### config.mk
export PLATFORM = asap7
export DESIGN_NAME = bin_to_bcd_flat
export DESIGN_NICKNAME = d
export VERILOG_FILES = /design/src/rtl/bin_to_bcd_if.sv /design/src/rtl/bin_to_bcd.sv /design/src/flat_wrapper.sv
export SDC_FILE = /design/constraint.sdc
export NUM_CORES = 1
export LEC_CHECK = 0
export BUFFER_PORTS_ARGS = -buffer_cell BUFx2_ASAP7_75t_R
export CORE_MARGIN = 0.5
export CORE_UTILIZATION = 53
export CORNER = TC
export CTS_CLUSTER_SIZE = 24
export DETAILED_ROUTE_END_ITERATION = 7
export GPL_TIMING_DRIVEN = 0
export PLACE_DENSITY_LB_ADDON = 0.08
export SYNTH_ARGS = -nofsm -noshare
export SYNTH_HDL_FRONTEND = slang
export SYNTH_SLANG_ARGS = --single-unit
### constraint.sdc
# times in ps, capacitances in fF
create_clock -name clk -period 389 [get_ports clk]
set_clock_uncertainty 20 [all_clocks]
set_input_delay 97.25 -clock clk [delete_from_list [all_inputs] [get_ports clk]]
set_output_delay 97.25 -clock clk [all_outputs]
set_load 1 [all_outputs]
### src/rtl/bin_to_bcd_if.sv
// ============================================================================
// bin_to_bcd_if : operand/result handshake bundle for the binary-to-BCD block
// Rev 1.0
// ============================================================================
`default_nettype none

interface bin_to_bcd_if #(
  parameter int BIN_W  = 16,
  parameter int DIGITS = 5
) ();
  logic                  in_valid;
  logic                  in_ready;
  logic [BIN_W-1:0]      in_data;
  logic                  out_valid;
  logic                  out_ready;
  logic [4*DIGITS-1:0]   out_bcd;
  logic [DIGITS-1:0]     out_blank;

  modport master (
    output in_valid, in_data, out_ready,
    input  in_ready, out_valid, out_bcd, out_blank
  );

  modport slave (
    input  in_valid, in_data, out_ready,
    output in_ready, out_valid, out_bcd, out_blank
  );
endinterface

`default_nettype wire

### src/rtl/bin_to_bcd.sv
// ============================================================================
// bin_to_bcd : sequential double-dabble binary-to-BCD converter with
//              leading-zero blanking flags. Rev 1.0
// ============================================================================
`default_nettype none

module bin_to_bcd #(
  parameter int BIN_W  = 16,
  parameter int DIGITS = 5
) (
  input  wire logic     clk,
  input  wire logic     rst,
  bin_to_bcd_if.slave   bus
);

  localparam int CNT_W = $clog2(BIN_W + 1);
  localparam logic [DIGITS-1:0] BLANK_RST = {DIGITS{1'b1}} << 1;

  function automatic bit digits_sufficient(input int bin_w, input int digits);
    logic [127:0] pow10;
    pow10 = 128'd1;
    for (int i = 0; i < digits; i++) pow10 = pow10 * 128'd10;
    return pow10 > ((128'd1 << bin_w) - 128'd1);
  endfunction

  if (!digits_sufficient(BIN_W, DIGITS)) begin : g_digit_check
    $error("bin_to_bcd: DIGITS too small to represent 2^BIN_W-1");
  end

  typedef enum logic [1:0] {
    IDLE    = 2'd0,
    CONVERT = 2'd1,
    DONE    = 2'd2
  } state_t;

  state_t                r_state;
  logic [BIN_W-1:0]      r_shift;
  logic [4*DIGITS-1:0]   r_work;
  logic [CNT_W-1:0]      r_cnt;
  logic                  r_in_ready;
  logic                  r_out_valid;
  logic [4*DIGITS-1:0]   r_bcd;
  logic [DIGITS-1:0]     r_blank;

  logic [4*DIGITS-1:0]   w_adj;
  logic [4*DIGITS-1:0]   w_next;
  logic [DIGITS-1:0]     w_zero;
  logic [DIGITS-1:0]     w_blank;

  for (genvar i = 0; i < DIGITS; i++) begin : g_digit
    assign w_adj[4*i +: 4] = (r_work[4*i +: 4] >= 4'd5) ? r_work[4*i +: 4] + 4'd3
                                                        : r_work[4*i +: 4];
    assign w_zero[i] = (w_next[4*i +: 4] == 4'd0);
  end

  // Top adjusted bit falls off the shift; it is always zero for a legal DIGITS.
  assign w_next = (w_adj << 1) | {{(4*DIGITS-1){1'b0}}, r_shift[BIN_W-1]};

  assign w_blank[0] = 1'b0;
  for (genvar i = 1; i < DIGITS; i++) begin : g_blank
    assign w_blank[i] = &w_zero[DIGITS-1:i];
  end

  always_ff @(posedge clk or posedge rst) begin
    if (rst) begin
      r_state     <= IDLE;
      r_shift     <= '0;
      r_work      <= '0;
      r_cnt       <= '0;
      r_in_ready  <= 1'b1;
      r_out_valid <= 1'b0;
      r_bcd       <= '0;
      r_blank     <= BLANK_RST;
    end else begin
      case (r_state)
        IDLE: begin
          if (bus.in_valid) begin
            r_shift    <= bus.in_data;
            r_work     <= '0;
            r_cnt      <= CNT_W'(BIN_W);
            r_in_ready <= 1'b0;
            r_state    <= CONVERT;
          end
        end
        CONVERT: begin
          r_work  <= w_next;
          r_shift <= r_shift << 1;
          r_cnt   <= r_cnt - CNT_W'(1);
          if (r_cnt == CNT_W'(1)) begin
            r_bcd       <= w_next;
            r_blank     <= w_blank;
            r_out_valid <= 1'b1;
            r_state     <= DONE;
          end
        end
        DONE: begin
          if (bus.out_ready) begin
            r_out_valid <= 1'b0;
            r_in_ready  <= 1'b1;
            r_state     <= IDLE;
          end
        end
        default: begin
          r_out_valid <= 1'b0;
          r_in_ready  <= 1'b1;
          r_state     <= IDLE;
        end
      endcase
    end
  end

  assign bus.in_ready  = r_in_ready;
  assign bus.out_valid = r_out_valid;
  assign bus.out_bcd   = r_bcd;
  assign bus.out_blank = r_blank;

endmodule

`default_nettype wire
### src/flat_wrapper.sv
// flat-port wrapper written by rule: the top's interface ports become plain ports
module bin_to_bcd_flat 
#(
  parameter int BIN_W  = 16,
  parameter int DIGITS = 5
)
  (clk, rst, bus_in_valid, bus_in_data, bus_out_ready, bus_in_ready, bus_out_valid, bus_out_bcd, bus_out_blank);
  bin_to_bcd_if #(.BIN_W(BIN_W), .DIGITS(DIGITS)) bus_i ();
  input  wire logic clk;
  input  wire logic rst;
  input wire logic [$bits(bus_i.in_valid)-1:0] bus_in_valid;
  input wire logic [$bits(bus_i.in_data)-1:0] bus_in_data;
  input wire logic [$bits(bus_i.out_ready)-1:0] bus_out_ready;
  output wire logic [$bits(bus_i.in_ready)-1:0] bus_in_ready;
  output wire logic [$bits(bus_i.out_valid)-1:0] bus_out_valid;
  output wire logic [$bits(bus_i.out_bcd)-1:0] bus_out_bcd;
  output wire logic [$bits(bus_i.out_blank)-1:0] bus_out_blank;
  assign bus_i.in_valid = bus_in_valid;
  assign bus_i.in_data = bus_in_data;
  assign bus_i.out_ready = bus_out_ready;
  assign bus_in_ready = bus_i.in_ready;
  assign bus_out_valid = bus_i.out_valid;
  assign bus_out_bcd = bus_i.out_bcd;
  assign bus_out_blank = bus_i.out_blank;
  bin_to_bcd #(.BIN_W(BIN_W), .DIGITS(DIGITS)) u_core (.clk(clk), .rst(rst), .bus(bus_i));
endmodule
### asap7_excerpts/config.mk
# Excerpt of asap7/config.mk
# The design's config.mk overrides what is set with ?=.
export DONT_USE_CELLS          = *x1p*_ASAP7* *xp*_ASAP7*
export DONT_USE_CELLS          += SDF* ICG*
export IO_PLACER_H             ?= M4
export IO_PLACER_V             ?= M5
export MIN_ROUTING_LAYER       ?= M2
export MIN_CLK_ROUTING_LAYER   ?= M4
export MAX_ROUTING_LAYER       ?= M7
### asap7_excerpts/tech.lef
# Excerpt of asap7/lef/asap7_tech_1x_201209.lef
LAYER M1
  TYPE ROUTING ;
  DIRECTION VERTICAL ;
  PITCH 0.036 ;
  WIDTH 0.018 ;
END M1
LAYER M2
  TYPE ROUTING ;
  DIRECTION HORIZONTAL ;
  WIDTH 0.018 ;
  PITCH 0.045 0.036 ;
END M2
LAYER M3
  TYPE ROUTING ;
  DIRECTION VERTICAL ;
  PITCH 0.036 ;
  WIDTH 0.018 ;
END M3
LAYER M4
  TYPE ROUTING ;
  DIRECTION HORIZONTAL ;
  PITCH 0.048 ;
  WIDTH 0.024 ;
END M4
LAYER M5
  TYPE ROUTING ;
  DIRECTION VERTICAL ;
  PITCH 0.048 ;
  WIDTH 0.024 ;
END M5
LAYER M6
  TYPE ROUTING ;
  DIRECTION HORIZONTAL ;
  PITCH 0.064 ;
  WIDTH 0.032 ;
END M6
LAYER M7
  TYPE ROUTING ;
  DIRECTION VERTICAL ;
  PITCH 0.064 ;
  WIDTH 0.032 ;
  TYPE ROUTING ;
  DIRECTION VERTICAL ;
END M7
# Excerpt of asap7/lef/asap7sc7p5t_28_R_1x_220121a.lef
SITE asap7sc7p5t
  CLASS CORE ;
  SIZE 0.054 BY 0.270 ;
END asap7sc7p5t
### asap7_excerpts/setRC.tcl
# Excerpt of asap7/setRC.tcl
# Resistance in kohm and capacitance in fF, per um of wire. Final timing uses extracted values instead.
set_layer_rc -layer M2 -resistance 4.62311E-02 -capacitance 1.84542E-01
set_layer_rc -layer M3 -resistance 3.63251E-02 -capacitance 1.53955E-01
set_layer_rc -layer M4 -resistance 2.03083E-02 -capacitance 1.89434E-01
set_layer_rc -layer M5 -resistance 1.93005E-02 -capacitance 1.71593E-01
set_layer_rc -layer M6 -resistance 1.18619E-02 -capacitance 1.76146E-01
set_layer_rc -layer M7 -resistance 1.25311E-02 -capacitance 1.47030E-01
set_wire_rc -signal -resistance 3.23151E-02 -capacitance 1.73323E-01
set_wire_rc -clock -resistance 5.13971E-02 -capacitance 1.44549E-01
### asap7_excerpts/cells.lib
/* Parts of the Liberty data used for synthesis and timing (excerpt, values as in the source).
   Cells: for some kinds of gate, the type with the most total area after synthesis. It also covers
   part of the worst setup path after layout. Some of that path's arcs have their delay table, in
   full. The other tables are samples, cut to their first index points. All files have the units and
   conditions of the first. Other cells, attributes and tables are omitted. */
/* asap7/lib/NLDM/asap7sc7p5t_AO_RVT_TT_nldm_211120.lib.gz */
library (asap7sc7p5t_AO_RVT_TT_nldm_211120) {
  delay_model : table_lookup;
  capacitive_load_unit (1,ff);
  leakage_power_unit : "1pW";
  time_unit : "1ps";
  voltage_unit : "1V";
  nom_temperature : 25;
  nom_voltage : 0.7;
  operating_conditions (PVT_0P7V_25C) {
    process : 1;
    temperature : 25;
    voltage : 0.7;
  }
  cell (AO21x1_ASAP7_75t_R) {
    area : 0.08748;
    leakage_power () {
      value : 121.333;
    }
    pin (Y) {
      direction : output;
      function : "(A1 * A2) + (B)";
    }
    pin (A1) {
      direction : input;
      capacitance : 0.556025;
    }
    pin (A2) {
      direction : input;
      capacitance : 0.57002;
    }
    pin (B) {
      direction : input;
      capacitance : 0.570737;
    }
  }
}
/* asap7/lib/NLDM/asap7sc7p5t_OA_RVT_TT_nldm_211120.lib.gz */
library (asap7sc7p5t_OA_RVT_TT_nldm_211120) {
  lu_table_template (delay_template_7x7_x1) {
    variable_1 : input_net_transition;
    variable_2 : total_output_net_capacitance;
  }
  cell (OA21x2_ASAP7_75t_R) {
    area : 0.10206;
    pin (Y) {
      direction : output;
      function : "(A1 * B) + (A2 * B)";
      timing () {
        related_pin : "A2";
        timing_sense : positive_unate;
        timing_type : combinational;
        cell_rise (delay_template_7x7_x1) {
          index_1 ("5, 10, 20, 40, 80, 160, 320");
          index_2 ("1.44, 2.88, 5.76, 11.52, 23.04, 46.08, 92.16");
          values ( \
            "20.4887, 24.1613, 30.5242, 42.2934, 65.2524, 110.895, 202.052", \
            "21.9589, 25.6327, 31.9927, 43.7654, 66.7226, 112.372, 203.535", \
            "25.0815, 28.7889, 35.1427, 46.9353, 69.8954, 115.543, 206.698", \
            "30.4579, 34.2161, 40.6171, 52.3912, 75.3931, 120.895, 212.078", \
            "37.5219, 41.3087, 47.7612, 59.6693, 82.7728, 128.479, 219.645", \
            "46.9983, 50.9958, 57.5729, 69.4294, 92.5003, 138.457, 229.699", \
            "59.203, 63.6629, 70.8794, 82.654, 105.725, 151.373, 243.092" \
          );
        }
      }
    }
    pin (A1) {
      direction : input;
      capacitance : 0.554684;
    }
    pin (A2) {
      direction : input;
      capacitance : 0.584891;
    }
    pin (B) {
      direction : input;
      capacitance : 0.572654;
    }
  }
  cell (OAI22x1_ASAP7_75t_R) {
    area : 0.1458;
    leakage_power () {
      value : 175.944;
    }
    pin (Y) {
      direction : output;
      function : "(!A1 * !A2) + (!B1 * !B2)";
    }
    pin (A1) {
      direction : input;
      capacitance : 1.07027;
    }
    pin (A2) {
      direction : input;
      capacitance : 1.2082;
    }
    pin (B1) {
      direction : input;
      capacitance : 0.978748;
    }
    pin (B2) {
      direction : input;
      capacitance : 1.12179;
    }
  }
}
/* asap7/lib/NLDM/asap7sc7p5t_SEQ_RVT_TT_nldm_220123.lib */
library (asap7sc7p5t_SEQ_RVT_TT_nldm_220123) {
  power_lut_template (passive_power_template_7x1) {
    variable_1 : input_transition_time;
  }
  cell (DFFASRHQNx1_ASAP7_75t_R) {
    area : 0.37908;
    leakage_power () {
      value : 288.555;
    }
    pin (QN) {
      direction : output;
      function : "IQN";
    }
    pin (CLK) {
      direction : input;
      capacitance : 0.462899;
      internal_power () {
        when : "(!D * !RESETN * !SETN * !QN)";
        rise_power (passive_power_template_7x1) {
          index_1 ("5, 10");
          values ( \
            "0.267014, 0.264108" \
          );
        }
      }
    }
    pin (D) {
      direction : input;
      capacitance : 0.561679;
    }
    pin (RESETN) {
      direction : input;
      capacitance : 0.73979;
    }
    pin (SETN) {
      direction : input;
      capacitance : 1.07945;
    }
    ff (IQN,IQNN) {
      clear : "!SETN";
      clocked_on : "CLK";
      next_state : "!D";
      preset : "!RESETN";
    }
  }
}
/* asap7/lib/NLDM/asap7sc7p5t_SIMPLE_RVT_TT_nldm_211120.lib.gz */
library (asap7sc7p5t_SIMPLE_RVT_TT_nldm_211120) {
  lu_table_template (delay_template_7x7_x1) {
    variable_1 : input_net_transition;
    variable_2 : total_output_net_capacitance;
  }
  cell (AND2x2_ASAP7_75t_R) {
    area : 0.08748;
    pin (Y) {
      direction : output;
      function : "(A * B)";
      timing () {
        related_pin : "B";
        timing_sense : positive_unate;
        timing_type : combinational;
        cell_rise (delay_template_7x7_x1) {
          index_1 ("5, 10, 20, 40, 80, 160, 320");
          index_2 ("1.44, 2.88, 5.76, 11.52, 23.04, 46.08, 92.16");
          values ( \
            "19.3874, 22.9997, 29.2926, 41.028, 63.9819, 109.645, 200.823", \
            "21.042, 24.6474, 30.9179, 42.684, 65.5665, 111.298, 202.421", \
            "24.0901, 27.6689, 33.958, 45.7099, 68.6626, 114.338, 205.529", \
            "29.1856, 32.8519, 39.2134, 50.9233, 73.883, 119.549, 210.757", \
            "35.9253, 39.6315, 46.0417, 57.8838, 80.9535, 126.654, 217.862", \
            "44.7857, 48.6958, 55.1477, 66.9493, 90.0904, 136.087, 227.247", \
            "55.5272, 59.9823, 66.7524, 78.5316, 101.355, 147.208, 238.648" \
          );
        }
      }
    }
    pin (A) {
      direction : input;
      capacitance : 0.483326;
    }
    pin (B) {
      direction : input;
      capacitance : 0.526322;
    }
  }
  cell (NAND2x1_ASAP7_75t_R) {
    area : 0.08748;
    leakage_power () {
      value : 91.2355;
    }
    pin (Y) {
      direction : output;
      function : "(!A) + (!B)";
    }
    pin (A) {
      direction : input;
      capacitance : 0.990183;
    }
    pin (B) {
      direction : input;
      capacitance : 0.990331;
    }
  }
}
* Cells and area after synthesis, for the excerpt's cell types *
instances and area
  library cell                   count  total area (µm²)
  DFFASRHQNx1                    69     26.157
  OAI22x1                        30     4.374
  AO21x1                         43     3.762
  OA21x2                         31     3.164
  NAND2x1                        35     3.062
  AND2x2                         3      0.262
  types not in the excerpt (28)  148    13.209
  all cells                      359    53.990

* Slew, load and delay along the final worst setup path *
Extracted parasitics: loads include the wires, and delays are computed at the effective capacitance, not at the whole load.

start of the path
  path type = flip-flop to flip-flop
  launch clock arrival = 62.8 ps

arc by arc
  library cell  arc        edges         wire delay to the input (ps)  slew at the input (ps)  output load (fF)  cell delay (ps)  arrival at the output (ps)
  DFFASRHQNx1   CLK -> QN  rise -> fall  0.0                           33.7                    4.04              81.3             144.1
  INVx1         A -> Y     fall -> rise  0.5                           47.6                    2.40              27.5             172.1
  AND5x2        A -> Y     rise -> rise  0.1                           32.8                    4.14              43.9             216.1
  AND2x2        B -> Y     rise -> rise  0.4                           28.8                    4.92              34.0             250.5
  BUFx2         A -> Y     rise -> rise  1.0                           28.3                    8.93              39.2             290.7
  OA21x2        A2 -> Y    rise -> rise  2.6                           46.1                    0.84              30.0             323.3

at the end point
  data arrival time = 323.4 ps
  required time = 416.2 ps
  path slack = 92.9 ps

==> flow_metrics.tcl <==
set metrics [dict create \
    status "completed" \
    utilization 0.645 \
    cpMaxStageDelayCell "DFFASRHQNx1" \
    cts_resized 0 \
    arrival_ps 323 \
    drcViolationCount 0 \
    fmax_mhz 3380 \
    dr_wl_m4_um 60 \
    first_pass_iters 3 \
    required_ps 416 \
    grt_pass1_vias 3441 \
    wl_m3_um 480 \
    cts_inserted_buffers 9 \
    synthCells 359 \
    dr.first_iter.drc_count 69 \
    fin_crit_sh 0.761 \
    yosysSeqAreaShare 0.484 \
    setup_tns_ps 0 \
    syn_avg_cell_area_sq_um 0.150 \
    synth.ff_latch_count 69 \
    power_density_nw_per_um2 18100 \
    track_usage 0.0997 \
    core_sq_um 100 \
    grt_max_degree 27 \
    row_count 37 \
    fin_cells 564 \
    start_util 0.538 \
    globalplace.congestion 0.525 \
    wl_m2_um 358 \
    fin_nets 505 \
    clk_pin_slew_worst_paths_ps 34 \
    wirelength_um 927 \
    cts_tree "built" \
    dp.cells 548 \
    root_buffer "BUFx2" \
    critPathLaunchType "flip-flop" \
    cts.sinks 69 \
    wl_per_cell_um 1.64 \
    insertion_delay_ps 64 \
    clockBufferDepth 2 \
    hp-class "in -> reg" \
    path_class "reg -> reg" \
    seq_area_sq_um 26.2 \
    cts_hold_repair.buffers 0 \
    synth_top_area_frac 0.484 \
    fin_crit_ps 296 \
    power_mw 1.17 \
    setup_ws_ps 92.9 \
    max_stage_delay_ps 81 \
    tightest_slew_ps 127 \
    antenna_cells 0 \
    vias_per_cell 6.55 \
    hold_violations 0 \
    cts_setup_buffers 0 \
    multi_input_area_sq_um 23.0 \
    die_height_um 11.1 \
    power.leakage_nw 43.6 \
    chipWidth_um 11.1 \
    synth_area_leaders "DFFASRHQNx1, OAI22x1, AO21x1, OA21x2, NAND2x1" \
    pre_cts_ws_ps 97.6 \
    routed.top_layer "M5" \
    slew_violations 0 \
    grt_overflow 0 \
    dp_hpwl_um 679 \
    ant_nets 0 \
    cp-end-kind "flip-flop" \
    rsz0062_at_grt "false" \
    ys_warn_count 1 \
    io_pins 47 \
    fillers 575 \
    yosysTopAreaCell "DFFASRHQNx1" \
    crit_chain "INVx1 > AND5x2 > AND2x2 > BUFx2 > OA21x2" \
    syn_to_final_growth_pct 19.8 \
    drive_gt1_frac 0.300 \
    ff2ff_setup_slack_ps 93 \
    vias 3694 \
    finalSetupViolCount 0 \
    grt_pass1_wl_um 1570 \
    synth.distinct_cells 34 \
    worst_ir_drop_vdd_v 0.00575 \
    synth_area_sq_um 54.0 \
    dieArea_sq_um 123 \
    cap_violations 0 \
    numPortBuffers 45 \
    crit_fanout 10 \
    slew_headroom 0.603 \
    cts_max_level 3 \
]
-- layout by cell type, fill, tap and decap left out, types with 8 or more instances in the layout --
master       Yosys  layout
AO21x1          43      43
BUFx2           11      67
BUFx3            9       9
DFFASRHQNx1     69      69
INVx1           43      42
NAND2x1         35      35
NOR2x1          15      15
OA211x2          8       8
OA21x2          31      31
OAI22x1         30      30
TIEHIx1          1      69
-- synth_stat cells --
library cell and count:
OA21x2 31, TIEHIx1 1, AND2x2 3, AOI21x1 7
AO21x1 43, AO32x2 1, AND5x1 1, AO21x2 3
AND3x1 5, NAND2x1 35, DFFASRHQNx1 69, AO32x1 5
INVx4 1, TIELOx1 1, BUFx4f 5, OAI22x1 30
AOI22x1 1, BUFx2 11, AND2x4 1, AND4x1 3
INVx1 43, NOR2x1 15, XNOR2x1 1, BUFx6f 3
OAI21x1 7, OR2x2 1, XNOR2x2 4, BUFx3 9
AOI211x1 1, BUFx10 1, AND5x2 1, OA211x2 8
NAND3x1 3, OR3x1 5
-- kinds of logic (layout without fill, tap and decap cells) --
kind of cell	count (synthesis)	after routing	share of synthesized area
XOR/XNOR	5	5	0.0151
AND/OR/NAND/NOR	73	73	0.129
flip-flops	69	69	0.484
other	2	70	0.00162
buffers and inverters	73	136	0.0886
AO/OA/AOI/OAI	137	137	0.282
-- final timing paths --
check                                   start                      to  depth (start not counted)
max                           u_core.r_cnt[0]  u_core.bus.out_bcd[18]                          5
min                             bus_out_ready       u_core.r_state[1]                          3
max reg2reg                   u_core.r_cnt[0]  u_core.bus.out_bcd[18]                          5
min reg2reg                u_core.r_shift[12]      u_core.r_shift[12]                          1
max in group asynchronous                 rst   u_core.bus.out_bcd[6]                          4
min in group asynchronous                 rst         u_core.r_cnt[2]                          2
-- registers in the layout, indices dropped and copies added, names as in the netlist --
register and flops:
u_core.r_state 2, u_core.bus.out_blank 4, u_core.r_cnt 5, u_core.bus.in_ready 1, u_core.r_shift 16, u_core.bus.out_valid 1, u_core.r_work 20, u_core.bus.out_bcd 20
-- critical path, delay by kind of cell (launching register included) --
family,cells,cell delay [ps]
and+or+nand+nor,2,78
buffers and inverters,2,67
DFF,1,81
AOI/OAI and AO/OA,1,30
-- per-layer routing --
metal	GRT usage	vias up
M7	0	-
M6	0	0
M5	0.0368	0
M4	0.0181	36
M3	0.200	199
M2	0.236	2060
M1	-	1399
-- stage by stage --
| stage | instance area (sq um) | hold WS [ps] |
|---|---|---|
| after floorplan | 57.0 | 35.1 |
| after global placement | 62.4 | 36.6 |
| after detailed placement | 63.0 | 37.6 |
| after CTS | 64.7 | 30.1 |
| after global routing | 64.7 | 25.1 |
| final | 64.7 | 32.9 |
-- report_power, final --
group	switching, mW	internal (mW)
clock	0.0731	0.0721
sequential	0.0747	0.332
combinational	0.320	0.302
total	0.468	0.706
-- layout make-up --
type,instances,share of cell area
inverter,44,0.0306
tap,74,0.0333
buffer,29,0.0435
multi-input combinational,215,0.355
clock buffer,15,0.0250
sequential,69,0.404
clock inverter,1,0.00135
tie,70,0.0473
timing repair buffer,47,0.0597
(Power assumes the default switching activity.)
